File: config.mk
export PLATFORM = ihp-sg13g2
export DESIGN_NAME = loba_mul_seq
export DESIGN_NICKNAME = d
export VERILOG_FILES = /design/src/rtl/loba_mul_seq_pkg.sv /design/src/rtl/loba_mul_seq_split.sv /design/src/rtl/loba_mul_seq_term.sv /design/src/rtl/loba_mul_seq.sv
export SDC_FILE = /design/constraint.sdc
export NUM_CORES = 1
export LEC_CHECK = 0
export ABC_AREA = 1
export BUFFER_PORTS_ARGS = -buffer_cell sg13g2_buf_2
export CORE_ASPECT_RATIO = 1.75
export CORE_MARGIN = 17
export CORE_UTILIZATION = 40
export CTS_CLUSTER_DIAMETER = 50
export DETAILED_ROUTE_END_ITERATION = 8
export SYNTH_ARGS = -nofsm -noshare
export SYNTH_HDL_FRONTEND = slang
export SYNTH_SLANG_ARGS = --single-unit
File: constraint.sdc
create_clock -name clk -period 3.37 [get_ports clk]
set_input_delay 0.674 -clock clk [delete_from_list [all_inputs] [get_ports clk]]
set_output_delay 0.674 -clock clk [all_outputs]
set_load 0.02 [all_outputs]
File: src/rtl/loba_mul_seq_pkg.sv
// Shared definitions for the sequential LOBA multiplier: mode codes,
// controller states, term indices and the signed segment-shift width.
package loba_mul_seq_pkg;

  // Accuracy modes; code 3 behaves like MODE_4T
  localparam logic [1:0] MODE_HH = 2'd0;
  localparam logic [1:0] MODE_3T = 2'd1;
  localparam logic [1:0] MODE_4T = 2'd2;

  // Controller states
  typedef enum logic [1:0] {
    IDLE  = 2'd0,
    SPLIT = 2'd1,
    MUL   = 2'd2,
    DONE  = 2'd3
  } state_e;

  // Term order through the shared multiplier: Ah*Bh, Ah*Bl, Al*Bh, Al*Bl
  localparam logic [1:0] TERM_HH = 2'd0;
  localparam logic [1:0] TERM_HL = 2'd1;
  localparam logic [1:0] TERM_LH = 2'd2;
  localparam logic [1:0] TERM_LL = 2'd3;

  // Number of terms evaluated per mode
  localparam logic [2:0] NTERMS_HH = 3'd1;
  localparam logic [2:0] NTERMS_3T = 3'd3;
  localparam logic [2:0] NTERMS_4T = 3'd4;

  // Signed width holding a segment shift in [-(K-1), N-K]
  function automatic int shift_width(input int n);
    return $clog2(n) + 1;
  endfunction

endpackage

File: src/rtl/loba_mul_seq_split.sv
// Splits one operand into a high K-bit segment and a low K-bit segment
// taken from the residual, each with a signed shift such that
// x ~= (xh << sh) + (xl << sl). Negative shifts mean the segment was
// left-aligned from a value narrower than K bits.
module loba_mul_seq_split #(
  parameter int N   = 16,
  parameter int K   = 4,
  parameter int SHW = 5
) (
  input  logic [N-1:0]           x,
  output logic [K-1:0]           xh,
  output logic [K-1:0]           xl,
  output logic signed [SHW-1:0]  sh,
  output logic signed [SHW-1:0]  sl
);

  // Leading-one segment of v packed as {shift, segment}; zero maps to all zeros
  function automatic logic [SHW+K-1:0] seg(input logic [N-1:0] v);
    int msb;
    int s;
    logic [N-1:0] t;
    msb = 0;
    t   = '0;
    for (int i = 0; i < N; i++) begin
      if (v[i]) msb = i;
    end
    s = msb - (K - 1);
    if (v == '0) return '0;
    if (s >= 0) t = v >> s;
    else        t = v << (-s);
    return {s[SHW-1:0], t[K-1:0]};
  endfunction

  logic [SHW+K-1:0] hi_seg;
  logic [SHW+K-1:0] lo_seg;
  logic [N-1:0]     hi_back;
  logic [N-1:0]     resid;

  // High segment, residual left below it, then the low segment of that residual
  always_comb begin
    hi_seg  = seg(x);
    xh      = hi_seg[K-1:0];
    sh      = hi_seg[SHW+K-1:K];
    hi_back = '0;
    resid   = '0;
    if (!sh[SHW-1]) begin
      hi_back = N'(xh) << sh;
      resid   = x - hi_back;
    end
    lo_seg = seg(resid);
    xl     = lo_seg[K-1:0];
    sl     = lo_seg[SHW+K-1:K];
  end

endmodule

File: src/rtl/loba_mul_seq_term.sv
// One segment-product term: KxK multiply followed by a shift by the sum
// of the two segment shifts (left when non-negative, right otherwise).
module loba_mul_seq_term #(
  parameter int N   = 16,
  parameter int K   = 4,
  parameter int SHW = 5
) (
  input  logic [K-1:0]          xa,
  input  logic [K-1:0]          xb,
  input  logic signed [SHW-1:0] sa,
  input  logic signed [SHW-1:0] sb,
  output logic [2*N-1:0]        term
);

  logic [2*K-1:0]      prod;
  logic [2*N-1:0]      prod_w;
  logic signed [SHW:0] s;
  logic [SHW:0]        s_mag;

  // Product, combined shift with one guard bit, then bidirectional shift
  always_comb begin
    prod   = xa * xb;
    prod_w = {{(2*N-2*K){1'b0}}, prod};
    s      = {sa[SHW-1], sa} + {sb[SHW-1], sb};
    s_mag  = s[SHW] ? $unsigned(-s) : $unsigned(s);
    term   = s[SHW] ? (prod_w >> s_mag) : (prod_w << s_mag);
  end

endmodule

File: src/rtl/loba_mul_seq.sv
// Sequential LOBA approximate multiplier. One operand pair at a time:
// IDLE accepts, SPLIT segments both operands, MUL spends one cycle per
// term on a single shared term unit, DONE presents P until consumed.
// Handshakes: a transfer happens on a rising clk edge where valid and
// ready are both high; valid never depends on ready, and the producer
// holds its data stable while valid is high and ready is low.
module loba_mul_seq
  import loba_mul_seq_pkg::*;
#(
  parameter int N = 16,
  parameter int K = 4
) (
  input  logic           clk,
  input  logic           rst,
  input  logic           in_valid,
  output logic           in_ready,
  input  logic [N-1:0]   A,
  input  logic [N-1:0]   B,
  input  logic [1:0]     mode,
  output logic           out_valid,
  input  logic           out_ready,
  output logic [2*N-1:0] P,
  output logic           busy
);

  localparam int SHW = shift_width(N);

  state_e                state_q, state_d;
  logic [N-1:0]          a_q, a_d, b_q, b_d;
  logic [1:0]            mode_q, mode_d;
  logic [K-1:0]          ah_q, ah_d, al_q, al_d, bh_q, bh_d, bl_q, bl_d;
  logic signed [SHW-1:0] sah_q, sah_d, sal_q, sal_d, sbh_q, sbh_d, sbl_q, sbl_d;
  logic [2*N-1:0]        acc_q, acc_d, p_q, p_d;
  logic [2:0]            nterms_q, nterms_d;
  logic [1:0]            idx_q, idx_d;

  logic [K-1:0]          sp_ah, sp_al, sp_bh, sp_bl;
  logic signed [SHW-1:0] sp_sah, sp_sal, sp_sbh, sp_sbl;
  logic [K-1:0]          t_xa, t_xb;
  logic signed [SHW-1:0] t_sa, t_sb;
  logic [2*N-1:0]        t_term, acc_sum;
  logic                  accept, zero_op, last_term;

  loba_mul_seq_split #(.N(N), .K(K), .SHW(SHW)) u_split_a (
    .x(a_q), .xh(sp_ah), .xl(sp_al), .sh(sp_sah), .sl(sp_sal)
  );

  loba_mul_seq_split #(.N(N), .K(K), .SHW(SHW)) u_split_b (
    .x(b_q), .xh(sp_bh), .xl(sp_bl), .sh(sp_sbh), .sl(sp_sbl)
  );

  loba_mul_seq_term #(.N(N), .K(K), .SHW(SHW)) u_term (
    .xa(t_xa), .xb(t_xb), .sa(t_sa), .sb(t_sb), .term(t_term)
  );

  assign accept    = in_valid && in_ready;
  assign zero_op   = (a_q == '0) || (b_q == '0);
  assign last_term = (({1'b0, idx_q}) + 3'd1) == nterms_q;
  assign acc_sum   = acc_q + t_term;

  // Route the segments of the current term to the shared term unit
  always_comb begin
    t_xa = ah_q;
    t_sa = sah_q;
    t_xb = bh_q;
    t_sb = sbh_q;
    case (idx_q)
      TERM_HL: begin t_xb = bl_q; t_sb = sbl_q; end
      TERM_LH: begin t_xa = al_q; t_sa = sal_q; end
      TERM_LL: begin
        t_xa = al_q; t_sa = sal_q;
        t_xb = bl_q; t_sb = sbl_q;
      end
      default: ;
    endcase
  end

  // Next-state logic
  always_comb begin
    state_d = state_q;
    case (state_q)
      IDLE:    if (accept) state_d = SPLIT;
      SPLIT:   state_d = zero_op ? DONE : MUL;
      MUL:     if (last_term) state_d = DONE;
      DONE:    if (out_ready) state_d = IDLE;
      default: state_d = IDLE;
    endcase
  end

  // Datapath next values: capture, segment, accumulate, publish P on entry to DONE
  always_comb begin
    a_d      = a_q;
    b_d      = b_q;
    mode_d   = mode_q;
    ah_d     = ah_q;
    al_d     = al_q;
    bh_d     = bh_q;
    bl_d     = bl_q;
    sah_d    = sah_q;
    sal_d    = sal_q;
    sbh_d    = sbh_q;
    sbl_d    = sbl_q;
    acc_d    = acc_q;
    p_d      = p_q;
    nterms_d = nterms_q;
    idx_d    = idx_q;
    case (state_q)
      IDLE: begin
        if (accept) begin
          a_d    = A;
          b_d    = B;
          mode_d = mode;
        end
      end
      SPLIT: begin
        ah_d  = sp_ah;
        al_d  = sp_al;
        bh_d  = sp_bh;
        bl_d  = sp_bl;
        sah_d = sp_sah;
        sal_d = sp_sal;
        sbh_d = sp_sbh;
        sbl_d = sp_sbl;
        acc_d = '0;
        idx_d = TERM_HH;
        case (mode_q)
          MODE_HH: nterms_d = NTERMS_HH;
          MODE_3T: nterms_d = NTERMS_3T;
          default: nterms_d = NTERMS_4T;
        endcase
        if (zero_op) p_d = '0;
      end
      MUL: begin
        acc_d = acc_sum;
        idx_d = idx_q + 2'd1;
        if (last_term) p_d = acc_sum;
      end
      default: ;
    endcase
  end

  // Outputs decoded from the state; in_ready is suppressed while reset is held
  always_comb begin
    in_ready  = (state_q == IDLE) && !rst;
    out_valid = (state_q == DONE);
    busy      = (state_q != IDLE);
    P         = p_q;
  end

  // State and datapath registers with synchronous reset
  always_ff @(posedge clk) begin
    if (rst) begin
      state_q  <= IDLE;
      a_q      <= '0;
      b_q      <= '0;
      mode_q   <= '0;
      ah_q     <= '0;
      al_q     <= '0;
      bh_q     <= '0;
      bl_q     <= '0;
      sah_q    <= '0;
      sal_q    <= '0;
      sbh_q    <= '0;
      sbl_q    <= '0;
      acc_q    <= '0;
      p_q      <= '0;
      nterms_q <= '0;
      idx_q    <= '0;
    end else begin
      state_q  <= state_d;
      a_q      <= a_d;
      b_q      <= b_d;
      mode_q   <= mode_d;
      ah_q     <= ah_d;
      al_q     <= al_d;
      bh_q     <= bh_d;
      bl_q     <= bl_d;
      sah_q    <= sah_d;
      sal_q    <= sal_d;
      sbh_q    <= sbh_d;
      sbl_q    <= sbl_d;
      acc_q    <= acc_d;
      p_q      <= p_d;
      nterms_q <= nterms_d;
      idx_q    <= idx_d;
    end
  end

endmodule

==> flow_summary.yaml, run 1 <==
global_routing:
  grt_max_degree: 17
  grt_pass1_wl_um: 84100
  grtUsagemetal3_pct: 11.0
  track_usage_pct: 10.3
  grt-busiest-layer: "Metal2"
  metal4_usage_pct: 1.98
  antenna_found_initial: 0
  overflow: 0
  grtUsagemetal2_pct: 30.7
  grt_pass1_vias: 13400
detailed_routing:
  drc_errors: 0
  wl_per_cell_um: 20.1
  via_per_inst: 5.48
  drt-total-wl_um: 54000
  vias: 14800
  drt-initial-drc-count: 1131
  drt_first_pass_iters: 5
  ant_nets: 0
floorplan:
  die_x_um: 205
  core_area_mm2: 0.0504
  dieArea_mm2: 0.0685
  die_y_um: 334
  rows: 78
  start_util_pct: 40.7
  io_pins: 73
  taps: 0
yosys:
  synth_seq_cells: 141
  synth_common_cells: "300 x nand2_1, 222 x a21oi_1, 204 x o21ai_1, 184 x inv_1, 162 x nor2_1"
  synth_top_area_share_pct: 33.7
  yosysWarnings: 1
  seq_area_frac_synth_pct: 33.7
  syn_inst: 1699
  synth_area_leaders: "dfrbpq_1 34%, nand2_1 11%, a21oi_1 9.8%"
  synthFlopType: "dfrbpq_1"
  yosysMostFrequentCell: "nand2_1"
  mappedNetlistArea_mm2: 0.0205
  synth_top_area_cell: "dfrbpq_1"
  syn_avg_cell_area_um2: 12.1
  synth_cell_types: 39
final_layout:
  diodes: 0
  regArea_mm2: 0.00691
  finalNetCount: 2719
  syn2layout_area_growth_pct: 47.8
  stdcell_count: 2692
  layout-drive-gt1-share_pct: 16.3
  multi_input_area_mm2: 0.0121
  postLayoutCoreUtil_pct: 60.2
  n_fill_cell: 2783
sta:
  drv_slew: 0
  worst_clock_skew_ns: 0.0117
  fin_crit_ns: 4.30
  setup_viol: 65
  hold_viol: 0
  worstMarginPinSlew_ns: 0.303
  whs_ns: 0.296
  worst_slack_ns: -0.931
  fin_crit_sh_pct: 128
  rsz0062_at_grt: "true"
  slew_headroom_pct: 87.9
  clock.fmax_mhz: 233
  drv_fanout: 1
setup_path:
  rrSetupSlack_ns: -0.93
  crit_top_cell: "nand2_2"
  crit_required_ns: 3.53
  max_stage_delay_ns: 0.22
  crit_path_end_kind: "register"
  start_kind: "register"
  critPathArrivalTime_ns: 4.46
  crit_fanout: 5
  worst_path_max_delay_cell: "dfrbpq_2"
  critPathKind: "register to register"
clocking:
  cts_buffer_depth: 3
  clk_latency_ns: 0.30
  numClockSinks: 141
  clk_pin_slew_ns: 0.02
  cts_max_level: 5
  cts_hold_buf: 0
  cts-root-buf: "buf_16"
  cts_buffers: 49
  tritoncts: "built"
outcome:
  outcome: "complete, but fails checks"
  violations: "max-fanout violations, negative setup slack"
place:
  dp.final_hpwl_um: 39500
  dp_cells: 2417
  gp_congestion: 0.487
  io_buffers: 72
flow_run:
  cap_violations: 0
hold_path:
  hold_path_class: "register to register"
## final cells by class
class / instances / share of cell area, %
Multi-Input combinational cell: 1284 / 39.9
Tie cell: 141 / 3.37
Inverter: 199 / 3.87
Timing Repair Buffer: 865 / 22.5
Clock buffer: 49 / 7.33
Clock inverter: 13 / 0.233
Sequential cell: 141 / 22.8
## layer usage
layer   share of wire, %  routed length, um
Metal5             0.059                 32
Metal4                12               6650
Metal3                30              16200
Metal2                58              31200
## critical path: cells and delay by family (launching register included)
family / cells / cell delay, ns
compound gates: 6 / 0.40
xor+xnor: 2 / 0.25
buf+inv: 12 / 0.92
flops: 1 / 0.22
mux: 1 / 0.19
simple gates: 35 / 2.20
## path summary, 6_finish.rpt
kind / startpoint / to / cells after the start
max: idx_q[1] / acc_q[28] / 56
min: mode_q[1] / mode_q[1] / 2
max reg2reg: idx_q[1] / acc_q[28] / 56
min reg2reg: mode_q[1] / mode_q[1] / 2
## repair_timing
action / CTS / global route
setup buffers: 205 / 84
gates resized for setup: 99 / 103
pin swaps: 68 / 100
setup endpoints to repair: 57 / 75
## flip-flops by register name, indices dropped and copies added (netlist names), 4 cells and up
register	count
sbh_q	5
P	32
acc_q	32
al_q	4
bh_q	4
bl_q	4
sal_q	5
sah_q	5
sbl_q	5
ah_q	4
b_q	16
a_q	16
## kinds of logic after synthesis
group                     after synthesis  share of synthesized area [%]
muxes                                   6                          0.531
buffers and inverters                 273                           10.0
and+or+nand+nor                       757                           30.5
xor gates and xnor gates               43                           3.04
AOI/OAI and AO/OA                     478                           22.2
DFF                                   141                           33.7
other                                   1                         0.0354
## cell usage in the layout, fill, tap and decap left out, drive strengths merged, types with 6 or more instances in the layout
cell	synthesis	layout
a221oi	16	16
inv	199	212
and2	12	12
mux2	6	6
nand3b	15	15
nand2	356	356
dfrbpq	141	141
xnor2	27	27
a21o	11	11
a21oi	235	235
a22oi	12	12
nor2b	27	27
nand3	99	99
nor2	170	170
o21ai	204	204
xor2	16	16
tiehi	1	141
or2	6	6
nor3	15	15
buf	74	914
nand2b	47	47
## metrics by stage
step | TNS (ns) | cell area [um2] | setup slack (ns)
after global routing | -55.00 | 30300 | -1.22
after CTS | -16.03 | 29800 | -0.535
final | -34.22 | 30300 | -0.931
after detailed placement | -18.79 | 25600 | -0.632
after global placement | -15.72 | 25600 | -0.558
after floorplan | -4.47 | 21600 | -0.317
Power of run 1 is not shown: default switching activity piles up to over one toggle a cycle in this logic, so the estimate is an artifact.
==> run 2: changes to the inputs <==
- CORE_UTILIZATION: 40 -> 55
- CTS_CLUSTER_DIAMETER: 50 -> not set
- PLACE_DENSITY: not set -> 0.74
- clock period: 3.37 -> 5.4 ns (I/O delays scaled with it)
==> flow_summary.yaml, run 2 (synthesis gave the netlist of run 1 again) <==
detailed_routing:
  drc_errors: 0
  ant_nets: 0
  routed-wl-metal4_um: 4680
  wl_per_cell_um: 21.8
  metal3_length_um: 13500
  via_per_inst: 6.03
  vias: 12000
  drt_first_pass_iters: 5
  wirelength_metal2_um: 25400
  drt-initial-drc-count: 1022
  drt-total-wl_um: 43500
clocking:
  clk_pin_slew_ns: 0.03
  numClockSinks: 141
  clk_latency_ns: 0.37
  cts_buffers: 49
  post_cts_resize_count: 0
  cts_buffer_depth: 3
  cts-root-buf: "buf_8"
  cts_max_level: 5
  tritoncts: "built"
  cts_hold_buf: 0
  postCtsSetupBuffers: 0
setup_path:
  reg2reg_to: "P[30]"
  ff2ff_path_depth: 51
  worst_path_max_delay_cell: "o21ai_1"
  critPathArrivalTime_ns: 5.00
  path_depth: 51
  crit_fanout: 8
  cp_top_family: "simple AND/OR/NAND/NOR gates"
  r2r-start: "idx_q[0]"
  rrSetupSlack_ns: 0.64
  start_kind: "register"
  crit_buf_inv: 4
  crit_path_end_kind: "register"
  crit_required_ns: 5.64
  critPathKind: "register to register"
  worstSetupStartpoint: "idx_q[0]"
  crit_top_cell: "nand2_2"
  endpoint: "P[30]"
  max_stage_delay_ns: 0.25
sta:
  worstMarginPinSlew_ns: 0.359
  whs_ns: 0.298
  fin_crit_sh_pct: 88.1
  slew_headroom_pct: 85.7
  drv_fanout: 1
  rsz0062_at_grt: "false"
  setup_viol: 0
  hold_viol: 0
  fin_setup_tns_ns: 0
  fin_crit_ns: 4.76
  drv_slew: 0
  clock.fmax_mhz: 210
  worst_clock_skew_ns: 0.00879
place:
  gp_congestion: 0.507
  dp_cells: 1931
  io_buffers: 72
  place_area_mm2: 0.0219
  dp.final_hpwl_um: 35700
outcome:
  violations: "max-fanout violations"
  outcome: "complete, but fails checks"
power:
  peakVddDrop_v: 0.0140
  p_leak_nw: 932
  power.density_mw_per_mm2: 281
  power_mw: 6.60
global_routing:
  antenna_found_initial: 0
  grt_pass1_wl_um: 69500
  grt_max_degree: 17
  track_usage_pct: 11.2
  overflow: 0
  grt_pass1_vias: 11000
floorplan:
  die_x_um: 180
  start_util_pct: 55.7
  core_area_mm2: 0.0368
  rows: 67
  taps: 0
  io_pins: 73
  die_y_um: 290
  dieArea_mm2: 0.0521
hold_path:
  worstHoldStart: "mode_q[0]"
  hold_path_class: "register to register"
final_layout:
  syn2layout_area_growth_pct: 14.6
  stdcell_area_mm2: 0.0235
  diodes: 0
  finalNetCount: 2020
  layout-drive-gt1-share_pct: 11.1
  stdcell_count: 1993
  final_common_cell: "nand2_1"
  layout_common_cells: "300 x nand2_1, 222 x a21oi_1, 204 x o21ai_1"
flow_run:
  cap_violations: 0
==> run 2: changes by cell type in the layout (fill, tap and decap cells not counted), moves of 37 or more <==
cell,change
a21oi_1,+37
nand2_2,-56
buf_1,-627
buf_2,-51
a21oi_2,-37
nand2_1,+56
==> run 2: worst min path at each step <==
stage	to	cells past startpoint
floorplan	mode_q[0]	2
global placement	mode_q[1]	2
detailed placement	mode_q[1]	2
CTS	mode_q[1]	2
global route	acc_q[30]	2
finish	mode_q[0]	2
==> run 2: area by class of cell <==
type,count,area [um2]
clock inverter,13,70.8
timing repair buffer,166,1340
multi-input combinational,1284,11500
inverter,199,1140
sequential,141,6910
fill,2083,13300
clock buffer,49,1500
tie,141,1020
==> run 2: layer usage <==
metal   share of wire (%)  track usage [%]  up-vias
Metal4                 11             1.16        0
Metal1                  -                -     6132
Metal2                 58             34.4     5269
Metal3                 31             12.1      608
Metal5                  0                0        -
==> run 2: worst register-to-register path, delay by kind of cell, from the launching register on <==
kind | cells | stage delay, ns
flops | 1 | 0.22
simple gates | 39 | 2.74
xor+xnor | 1 | 0.11
buf+inv | 4 | 0.58
compound gates | 7 | 0.96
==> run 2: power breakdown <==
| part | switching (mW) | internal [mW] | total (mW) |
|---|---|---|---|
| sequential | 0.109 | 1.76 | 1.87 |
| clock | 0.399 | 0.885 | 1.28 |
| combinational | 2.36 | 1.09 | 3.45 |
| total | 2.86 | 3.74 | 6.60 |
==> run 2: metrics by stage <==
stage | util [%] | worst slack [ns]
2_1_floorplan | - | 1.68
3_3_place_gp | 59.6 | 0.797
3_5_place_dp | 59.6 | 0.704
4_1_cts | 63.9 | 0.674
5_1_grt | 63.9 | 0.0695
6_report | 63.9 | 0.641
Power figures use the tool's default switching activity.
==> run 3: changes to the inputs <==
- CORE_ASPECT_RATIO: 1.75 -> not set
- CTS_BUF_LIST: not set -> sg13g2_buf_16
==> flow_summary.yaml, run 3 (synthesis gave the netlist of run 1 again) <==
setup_path:
  worst_path_max_delay_cell: "xnor2_1"
  crit_fanout: 8
  crit_path_end_kind: "register"
  max_stage_delay_ns: 0.28
  critPathKind: "register to register"
  crit_required_ns: 5.56
  start_kind: "register"
  crit_top_cell: "nand2_2"
  r2r-start: "idx_q[0]"
  critPathArrivalTime_ns: 4.93
  rrSetupSlack_ns: 0.63
  ff2ff_path_depth: 51
  reg2reg_to: "acc_q[31]"
power:
  power_frac_seq_pct: 26.6
  p_leak_nw: 894
  comb_power_share_pct: 48.1
  power.density_mw_per_mm2: 291
  peakVddDrop_v: 0.00419
  power_frac_clock_pct: 25.3
  switching_power_mw: 2.89
  p_sw_share_pct: 40.8
  p_int_mw: 4.18
global_routing:
  overflow: 0
  grt_pass1_wl_um: 66000
  antenna_found_initial: 0
  grt_pass1_vias: 11000
  track_usage_pct: 10.4
  grt_max_degree: 17
place:
  gp_congestion: 0.511
  dp.final_hpwl_um: 32400
  io_buffers: 72
  dp_cells: 1931
sta:
  fin_crit_ns: 4.77
  worstMarginPinSlew_ns: 0.381
  fin_setup_tns_ns: 0
  fin_crit_sh_pct: 88.3
  drv_fanout: 1
  setup_viol: 0
  rsz0062_at_grt: "false"
  clock.fmax_mhz: 210
  hold_viol: 0
  worst_clock_skew_ns: 0.0167
  drv_slew: 0
  slew_headroom_pct: 84.8
clocking:
  post_cts_resize_count: 0
  postCtsSetupBuffers: 0
  tritoncts: "built"
  numClockSinks: 141
  cts_hold_buf: 0
  cts_max_level: 5
  clk_latency_ns: 0.30
  cts_buffers: 49
  cts_buffer_depth: 3
  clk_pin_slew_ns: 0.02
  cts-root-buf: "buf_16"
final_layout:
  stdcell_count: 1993
  diodes: 0
  layout-drive-gt1-share_pct: 11.1
  syn2layout_area_growth_pct: 18.1
  finalNetCount: 2020
  layout_common_cells: "300 x nand2_1, 222 x a21oi_1, 204 x o21ai_1"
  final_common_cell: "nand2_1"
floorplan:
  die_y_um: 227
  rows: 50
  core_area_mm2: 0.0364
  taps: 0
  dieArea_mm2: 0.0516
  start_util_pct: 56.4
  io_pins: 73
  die_x_um: 227
detailed_routing:
  vias: 11600
  drt_first_pass_iters: 5
  wl_per_cell_um: 20.5
  drt-total-wl_um: 40800
  drt-initial-drc-count: 720
  via_per_inst: 5.82
  ant_nets: 0
  drc_errors: 0
outcome:
  outcome: "complete, but fails checks"
  violations: "max-fanout violations"
hold_path:
  min_delay_path_depth: 2
  holdPathEnd: "acc_q[27]"
  worstHoldStart: "acc_q[27]"
  hold_path_class: "register to register"
flow_run:
  cap_violations: 0
-- run 3: cell types whose count changed in the layout (fill, tap and decap cells not counted) --
| cell | previous run | this run |
|---|---|---|
| buf_16 | 16 | 49 |
| buf_8 | 33 | 0 |
-- run 3: worst max path at each step --
stage / start / endpoint / slack [ns] / cells after the start
after floorplan: idx_q[1] / P[31] / 1.68 / 49
after global placement: idx_q[0] / acc_q[28] / 0.93 / 51
after detailed placement: idx_q[0] / acc_q[31] / 0.75 / 51
after CTS: idx_q[0] / P[28] / 0.72 / 51
after global routing: idx_q[0] / acc_q[31] / 0.18 / 51
final: idx_q[0] / acc_q[31] / 0.63 / 51
-- run 3: area by class of cell --
class                      instances  area [um2]
timing repair buffer             166        1340
tie                              141        1020
fill                            1918       12100
clock buffer                      49        2220
sequential                       141        6910
multi-input combinational       1284       11500
clock inverter                    13        70.8
inverter                         199        1140
-- run 3: power groups by stage --
| stage | clock network [mW] | logic, mW | registers [mW] |
|---|---|---|---|
| global route | 1.86 | 3.80 | 1.90 |
| finish | 1.79 | 3.40 | 1.88 |
| global placement | 0 | 3.26 | 1.89 |
| detailed placement | 0 | 3.32 | 1.89 |
| CTS | 1.80 | 3.35 | 1.88 |
| floorplan | 0 | 2.66 | 1.89 |
-- run 3: worst max-delay path, delay by kind of cell (launching register included) --
family	cells	cell delay [ns]
and+or+nand+nor	39	2.78
buffers and inverters	5	0.80
AOI/OAI and AO/OA	6	0.57
xor gates and xnor gates	1	0.28
DFF	1	0.23
-- run 3: per-layer routing --
layer,global-route usage [%],routed length (um),up-vias
Metal5,0,0,-
Metal4,0.474,2410,0
Metal3,15.1,16200,406
Metal2,27.6,22200,5071
Metal1,-,-,6123
-- run 3: through the flow --
stage | worst slack (ns) | util, % | hold WS (ns) | cell area (um2) | power (mW)
finish | 0.630 | 66.6 | 0.298 | 24200 | 7.06
global placement | 0.933 | 60.3 | 0.290 | 21900 | 5.15
floorplan | 1.68 | - | 0.273 | 21500 | 4.55
detailed placement | 0.752 | 60.3 | 0.294 | 21900 | 5.21
global route | 0.179 | 66.6 | 0.311 | 24200 | 7.56
CTS | 0.720 | 66.6 | 0.300 | 24200 | 7.03
